--- src/rtl/pipeline_run_controller.sv ---
// Run/step/drain sequencer for the 5-stage MIPS debug front-end: loads program
// words from a byte stream, gates the pipeline enable and reports HALT completion.
module pipeline_run_controller #(
  parameter int              SIZE         = 32,
  parameter int              ADDR_WIDTH   = 6,
  parameter logic [SIZE-1:0] HALT_WORD    = 32'hFFFFFFFF,
  parameter int              DRAIN_CYCLES = 4
) (
  input  logic                  i_clk,
  input  logic                  i_rst,
  input  logic                  i_cmd_valid,
  input  logic [2:0]            i_cmd,
  input  logic [ADDR_WIDTH:0]   i_load_count,
  input  logic                  i_byte_valid,
  input  logic [7:0]            i_byte,
  input  logic [SIZE-1:0]       i_if_id_instr,
  input  logic [SIZE-1:0]       i_pc,
  input  logic                  i_bp_en,
  input  logic [SIZE-1:0]       i_bp_pc,
  output logic                  o_pipe_en,
  output logic                  o_prog_reset,
  output logic                  o_inst_write_enable,
  output logic [ADDR_WIDTH-1:0] o_write_addr,
  output logic [SIZE-1:0]       o_write_data,
  output logic                  o_cmd_ready,
  output logic                  o_done,
  output logic [2:0]            o_state,
  output logic [31:0]           o_cycle_count
);

  localparam logic [2:0] S_IDLE  = 3'd0;
  localparam logic [2:0] S_LOAD  = 3'd1;
  localparam logic [2:0] S_RUN   = 3'd2;
  localparam logic [2:0] S_STEP  = 3'd3;
  localparam logic [2:0] S_DRAIN = 3'd4;
  localparam logic [2:0] S_DONE  = 3'd5;

  localparam logic [2:0] C_LOAD       = 3'd1;
  localparam logic [2:0] C_RUN        = 3'd2;
  localparam logic [2:0] C_STEP       = 3'd3;
  localparam logic [2:0] C_HALT       = 3'd4;
  localparam logic [2:0] C_PROG_RESET = 3'd5;

  localparam logic [7:0] DRAIN_INIT = 8'(DRAIN_CYCLES);

  logic [2:0]            r_state;
  logic                  r_first_run;
  logic [7:0]            r_drain_cnt;
  logic [ADDR_WIDTH:0]   r_words_left;
  logic [ADDR_WIDTH-1:0] r_addr;
  logic [1:0]            r_byte_cnt;
  logic [SIZE-9:0]       r_shift;
  logic                  r_we;
  logic [ADDR_WIDTH-1:0] r_waddr;
  logic [SIZE-1:0]       r_wdata;
  logic                  r_prog_reset;
  logic [31:0]           r_cycle_count;

  logic w_ready;
  logic w_accept;
  logic w_halt_cmd;
  logic w_halt_word;
  logic w_bp_hit;
  logic w_pipe_en;

  assign w_ready     = (r_state == S_IDLE) || (r_state == S_DONE);
  assign w_accept    = i_cmd_valid && w_ready;
  assign w_halt_cmd  = i_cmd_valid && (i_cmd == C_HALT) &&
                       ((r_state == S_RUN) || (r_state == S_STEP) || (r_state == S_DRAIN));
  assign w_halt_word = (i_if_id_instr == HALT_WORD);
  // First RUN cycle ignores the breakpoint so a resume from the stop PC advances.
  assign w_bp_hit    = (r_state == S_RUN) && i_bp_en && (i_pc == i_bp_pc) && !r_first_run;
  assign w_pipe_en   = (r_state == S_STEP) || (r_state == S_DRAIN) ||
                       ((r_state == S_RUN) && (!w_bp_hit || w_halt_word));

  always_ff @(posedge i_clk) begin
    if (i_rst) begin
      r_state       <= S_IDLE;
      r_first_run   <= 1'b0;
      r_drain_cnt   <= '0;
      r_words_left  <= '0;
      r_addr        <= '0;
      r_byte_cnt    <= '0;
      r_shift       <= '0;
      r_we          <= 1'b0;
      r_waddr       <= '0;
      r_wdata       <= '0;
      r_prog_reset  <= 1'b0;
      r_cycle_count <= '0;
    end else begin
      r_we         <= 1'b0;
      r_prog_reset <= 1'b0;
      if (w_pipe_en && (r_cycle_count != '1)) r_cycle_count <= r_cycle_count + 32'd1;

      case (r_state)
        S_IDLE, S_DONE: begin
          if (w_accept) begin
            case (i_cmd)
              C_LOAD: begin
                r_state      <= (i_load_count == '0) ? S_IDLE : S_LOAD;
                r_words_left <= i_load_count;
                r_addr       <= '0;
                r_byte_cnt   <= '0;
              end
              C_RUN: if (r_state == S_IDLE) begin
                r_state     <= S_RUN;
                r_first_run <= 1'b1;
              end
              C_STEP: if (r_state == S_IDLE) r_state <= S_STEP;
              C_PROG_RESET: begin
                r_prog_reset  <= 1'b1;
                r_cycle_count <= '0;
                r_state       <= S_IDLE;
              end
              default: ;
            endcase
          end
        end
        S_LOAD: begin
          // Last word's strobe is out this cycle: follow it with the PC reset pulse.
          if (r_we && (r_words_left == '0)) begin
            r_prog_reset  <= 1'b1;
            r_cycle_count <= '0;
            r_state       <= S_IDLE;
          end else if (i_byte_valid && (r_words_left != '0)) begin
            r_shift    <= {r_shift[SIZE-17:0], i_byte};
            r_byte_cnt <= r_byte_cnt + 2'd1;
            if (r_byte_cnt == 2'd3) begin
              r_we         <= 1'b1;
              r_waddr      <= r_addr;
              r_wdata      <= {r_shift, i_byte};
              r_addr       <= r_addr + 1'b1;
              r_words_left <= r_words_left - 1'b1;
            end
          end
        end
        S_RUN: begin
          r_first_run <= 1'b0;
          if (w_halt_cmd) begin
            r_state <= S_IDLE;
          end else if (w_halt_word) begin
            r_state     <= S_DRAIN;
            r_drain_cnt <= DRAIN_INIT;
          end else if (w_bp_hit) begin
            r_state <= S_IDLE;
          end
        end
        S_STEP: begin
          if (!w_halt_cmd && w_halt_word) begin
            r_state     <= S_DRAIN;
            r_drain_cnt <= DRAIN_INIT;
          end else begin
            r_state <= S_IDLE;
          end
        end
        S_DRAIN: begin
          if (w_halt_cmd) r_state <= S_IDLE;
          else if (r_drain_cnt <= 8'd1) r_state <= S_DONE;
          else r_drain_cnt <= r_drain_cnt - 8'd1;
        end
        default: r_state <= S_IDLE;
      endcase
    end
  end

  assign o_pipe_en           = w_pipe_en;
  assign o_prog_reset        = r_prog_reset;
  assign o_inst_write_enable = r_we;
  assign o_write_addr        = r_waddr;
  assign o_write_data        = r_wdata;
  assign o_cmd_ready         = w_ready;
  assign o_done              = (r_state == S_DONE);
  assign o_state             = r_state;
  assign o_cycle_count       = r_cycle_count;

endmodule

--- config.mk ---
export PLATFORM = asap7
export DESIGN_NAME = pipeline_run_controller
export DESIGN_NICKNAME = d
export VERILOG_FILES = /design/src/rtl/pipeline_run_controller.sv
export SDC_FILE = /design/constraint.sdc
export NUM_CORES = 1
export LEC_CHECK = 0
export BUFFER_PORTS_ARGS = -buffer_cell BUFx2_ASAP7_75t_R
export CAP_MARGIN = 20
export CORE_MARGIN = 1.5
export CORE_UTILIZATION = 40
export CORNER = BC
export CTS_BUF_LIST = BUFx2_ASAP7_75t_R BUFx4_ASAP7_75t_R BUFx8_ASAP7_75t_R
export CTS_CLUSTER_DIAMETER = 25
export CTS_CLUSTER_SIZE = 8
export DETAILED_ROUTE_END_ITERATION = 10
export SLEW_MARGIN = 20
export SYNTH_ARGS = -nofsm -noshare
export SYNTH_HDL_FRONTEND = slang
export SYNTH_SLANG_ARGS = --single-unit
--- constraint.sdc ---
# times in ps, capacitances in fF
create_clock -name i_clk -period 360 [get_ports i_clk]
set_clock_uncertainty 20 [all_clocks]
set_input_delay 18 -clock i_clk [delete_from_list [all_inputs] [get_ports i_clk]]
set_output_delay 18 -clock i_clk [all_outputs]
set_load 0.5 [all_outputs]
# [After elaboration in Yosys (flattened, before gate mapping)]
# Cells that the tools add are included.
[word_totals] reg_bits=123 inputBits=119 output_inout_bits=78
[classes] add_sub_neg=5 magnitude_cmp=1 eq_ne=32 muxes=50 bitwise_logic=3 reduce_logical=36
[ops] op="2-to-1 mux 32 bit" n=4
[ops] op="one-hot mux 32 bit (2 select lines)" n=1
[ops] op="2-to-1 mux 8 bit" n=5
[ops] op="2-to-1 mux 7 bit" n=5
[ops] op="adder 32 x 1 -> 32 bit, second input constant" n=1
[ops] op="equality test 32 bit" n=1
[ops] op="equality test 32 bit, second input constant" n=1
[ops] op="inequality test 32 bit, second input constant" n=1
[ops] op="2-to-1 mux 3 bit" n=10
[ops] op="2-to-1 mux 6 bit" n=5
[ops] op="one-hot mux 8 bit (3 select lines)" n=1
[ops] op="inequality test 2 bit, second input constant" n=10
[ops] op="one-hot mux 3 bit (5 select lines)" n=1
[ops] op="zero test 7 bit" n=2
[ops] op="one-hot mux 7 bit (2 select lines)" n=1
[ops] op="equality test 3 x 2 -> 1 bit, second input constant" n=4
[ops] op="equality test 3 bit, second input constant" n=4
[ops] op="one-hot mux 3 bit (4 select lines)" n=1
[ops] op="one-hot mux 6 bit (2 select lines)" n=1
[ops] op="AND reduction 6 bit" n=2
[ops] op="logical AND 1 bit" n=11
[ops] op="less-or-equal comparator 8 x 1 -> 1 bit, second input constant" n=1
[ops] op="2-to-1 mux 1 bit" n=8
[ops] op="2-to-1 mux 2 bit" n=4
[ops] op="other kinds (26)" n=42

# [Depth between registers and ports, before layout]
[depth] word_depth=13 depth_mapped=12 ltp_nobuf=9

# [Worst setup path after synthesis]
# OpenSTA, ideal clock, no wires.
[synth_path] path_type="register to register" from="register r_cycle_count[0], in the netlist o_cycle_count[0]" to="register r_cycle_count[15], in the netlist o_cycle_count[15]" arrival_time_ps=278.4 required_time_ps=324.8 slack_ps=46.4 stages_incl_launch_ff=13 n_path_buf=4 period_less_slack_ps=313.6 path_cell_list="DFFHQNx1 > OR4x1 > BUFx6f > OR3x1 > BUFx3 > OR5x2 > NOR3x2 > INVx2 > OA21x2 > BUFx6f > BUFx12f > NAND3x2 > AND3x2"
[synth_between] elab_chain_len=6 word_cells_on_any_way=8 classes_between="1 x add/sub; 1 x eq/ne; 5 x mux; 1 x reduce/logical"
[synth_lines] item="from (decl)" line_no="57" text="logic [31:0] r_cycle_count;"
[synth_lines] item="from (signal assigned)" line_no="93" text="if (w_pipe_en && (r_cycle_count != '1)) r_cycle_count <= r_cycle_count + 32'd1;"
[synth_lines] item="parallel branches: the longest is 2 deep, another holds adder 32 x 1 -> 32 bit"
[synth_lines] item="2-to-1 mux 32 bit (*)" line_no="93"
[synth_lines] item="2-to-1 mux 32 bit" line_no="98" text="case (i_cmd)"
[synth_lines] item="2-to-1 mux 32 bit" line_no="97" text="if (w_accept) begin"
[synth_lines] item="one-hot mux 32 bit (2 select lines) (*)" line_no="95" text="case (r_state)"
# Every way passes the cells marked *.
# A chain may end at the register's enable or synchronous reset.

# [Worst setup path in the final report]
[layout_path] from="register r_cycle_count[4], in the netlist o_cycle_count[4]" to="register r_cycle_count[10], in the netlist o_cycle_count[10]"
# The elaborated chain is that of the path after synthesis.

==> results.md <==
* Post-Synthesis Cell Area at between 90 and 100 um2
* Setup bufs post-CTS at 0
* Leak pwr at 77.9 nW
* HPWL after DPL at ~1600 um
* Mapped Avg Cell Area at between 0.1 and 0.15 um2
* Initial core utilization at 0.406
* Place WS at 35.7 ps
* DRC viols at 0
* Ys flop type: DFFHQNx1
* HP Class: in -> reg
* Slowest stage cell, crit path: OR5x2
* First-pass GRT wire length at around 3300 um
* CP Class: reg -> reg
* Most common library cells after synthesis: INVx1, DFFHQNx1, OA211x2
* Share of cells above drive strength 1 at 0.491
* Die height at 18.0 um
* Critical path arrival at around 360 ps
* # setup viols final at 0
* CTS tree: done
* Detailed-route via count at just over 7k
* Fin crit period at 327 ps
* Ant. Diodes at 0
* Final cell count without fillers at ~1.1k
* PortBufs at 196
* DRT iter0 DRCs at approximately 180
* Multi-input logic area at 45.4 um2
* Peak supply drop at ~5.3 mV
* CP Capture Type: register
* PostCTS Resize Cnt at 0
* DIE AREA at between 300 and 400 um2
* RSZ-0062 raised after global routing: false
* Final hold violation count at 0
* H-tree level count at 4
* Status: complete, no violations
* Total of fill cells in the finished design at ~1.3k
* Vias in the first global route at between 6k and 7k
* R2R Path End: o_cycle_count[10]$_SDFF_PP0_
* Clock Tree Root: BUFx4
* Largest net degree at the start of global routing at a little under 60
* Async S/R FF share, synth at 0
* Power per cell area at ~13000 nW/um2
* Synth area leader: DFFHQNx1
* Synth unique cells at 38
* TritonCTS Sinks at 123
* Max Fclk at 3060 MHz
* Hold Buf Count CTS at 73
* Register area share after synthesis at 0.397
* GRT Util Overall at 0.0785
* Synth top area share at 0.397
* Yosys Warn Count at 1
* Clk Latency, worst-skew pair at between 50 and 60 ps
* WP data required at between 300 and 400 ps
* Fin crit share at 0.908
* Initial DRT Pass Iterations at 4
* Crit-path cells: OR4x1, OR3x1, OR5x2, NOR3x2, INVx2, OA21x2, AO21x1, OA211x2
* CTS Buf Count at 17
* RePlAce Congestion at 0.543
* Relative slew slack at 0.614
* Hold Path Sink: o_write_data[4]$_SDFFE_PP0P_
* Most common cell in the synthesized netlist: INVx1
* CP max stage delay at 50 ps
* Post-detailed-routing wire length at approximately 2100 um
* Synthesis-stage register bit count at 123
* Core Rows at between 50 and 60
* Total core area at 223 um2
* # IOs at slightly below 200
* Cell family with most CP delay: simple AND/OR/NAND/NOR gates
* FF/Latch Area at 35.9 um2
* Wirelength per Cell at 1.91 um
* Worst Tran Pin Value at 123 ps
* Worst hold path cell count at 6
* R2r setup slk at approximately 33 ps
* Max_cap viols at 0
* Final TNS setup at 0 ps
* Hold path startpoint: i_byte[4]
* CTS Buffer Depth at 2
* FF-to-FF Start: o_cycle_count[4]$_SDFF_PP0_
* Syn_nets at between 800 and 900
* CP bufs+invs at 1
* CP max FO at 28
* Nets at between 1k and 1.5k
* Setup WS post-layout at approximately 33 ps
* Final ANT Viol Nets at 0
* Die width at around 18 um
* GRT Residual Overflow at 0
* Clock transition at path regs at approximately 15 ps
* Placed cells at around 1000
* Max Slew Vio Count at 0
* Via density at ~6.6
* Synth top area cells: DFFHQNx1, OA211x2, INVx1, AO21x1, NAND2x1
* Synthesis-to-layout area growth at 27.7%
* Worst setup SP type: register
* Gate Count Post-Synth at 722
* Worst r2r path cells at 8
[layout make-up]
cell class	instances	share of cell area
clock inverter	13	0.0116
inverter	132	0.0502
clock buffer	19	0.0273
tap	110	0.0278
sequential	123	0.311
timing repair buffer	281	0.179
multi-input combinational	427	0.393
[logic make-up after synthesis]
family / count (synthesis) / synth area share
xor gates and xnor gates: 26 / 0.0461
and+or+nand+nor: 211 / 0.223
AOI/OAI and AO/OA: 190 / 0.233
buffers and inverters: 172 / 0.101
DFF: 123 / 0.397
[placed cells by master, fill, tap and decap left out, types with 4 or more instances in the layout]
master	n
OR5x1	4
AO32x1	4
OAI22x1	7
AND5x1	5
INVx1	130
BUFx3	9
AO22x1	4
OR2x2	19
XOR2x2	18
NOR2x1	23
NAND2x1	43
INVx2	6
AND2x2	21
XNOR2x2	8
OR4x1	26
OA211x2	64
BUFx8	17
BUFx2	272
AOI21x1	10
DFFHQNx1	123
AO21x1	53
OA21x2	32
AND4x1	14
AND3x1	28
OR3x1	21
[state kept, by name, indices dropped and copies added (netlist names)]
signal / cells
o_cycle_count: 32
o_inst_write_enable: 1
o_prog_reset: 1
o_state: 3
o_write_addr: 6
o_write_data: 32
r_addr: 6
r_byte_cnt: 2
r_drain_cnt: 8
r_first_run: 1
r_shift: 24
r_words_left: 7
[where the power goes]
part	internal [mW]	switching, mW
Combinational	0.192	0.214
Clock	0.246	0.232
Sequential	0.562	0.0306
Total	0.999	0.476
[how the worst max path moves through the flow]
| stage | end | cells after the start | startpoint | slack [ps] |
|---|---|---|---|---|
| after CTS | o_pipe_en | 8 | o_state[2]$_SDFFE_PP0P_ | 35 |
| final | o_cycle_count[10]$_SDFF_PP0_ | 8 | o_cycle_count[4]$_SDFF_PP0_ | 33 |
| after floorplan | o_cycle_count[15]$_SDFF_PP0_ | 12 | o_cycle_count[0]$_SDFF_PP0_ | 46 |
| after detailed placement | o_cycle_count[17]$_SDFF_PP0_ | 8 | o_cycle_count[4]$_SDFF_PP0_ | 36 |
| after global placement | o_cycle_count[15]$_SDFF_PP0_ | 8 | o_cycle_count[4]$_SDFF_PP0_ | 38 |
| after global routing | o_cycle_count[10]$_SDFF_PP0_ | 8 | o_cycle_count[4]$_SDFF_PP0_ | 24 |
[stage by stage]
step | area, um2 | hold WS (ps) | utilization | power, mW
after global placement | 106 | 18.5 | 0.473 | 0.996
after detailed placement | 106 | 18.1 | 0.473 | 0.994
after CTS | 115 | 0.109 | 0.517 | 1.48
final | 116 | 1.84 | 0.518 | 1.48
after global routing | 116 | 0.108 | 0.518 | 1.52
after floorplan | 90.4 | 13.3 | - | 0.952
[worst min-delay path, delay by kind of cell]
family / cells / cell delay [ps]
AO/OA/AOI/OAI: 2 / 27
buffers and inverters: 4 / 48
[layer usage]
| layer | wire length, um | up-vias | track usage |
|---|---|---|---|
| M4 | 173 | 142 | 0.0336 |
| M6 | 0 | 0 | 0 |
| M7 | 0 | - | 0 |
| M1 | - | 2985 | - |
| M2 | 848 | 3705 | 0.172 |
| M5 | 138 | 0 | 0.0304 |
| M3 | 953 | 408 | 0.150 |
(Power assumes the default switching activity.)
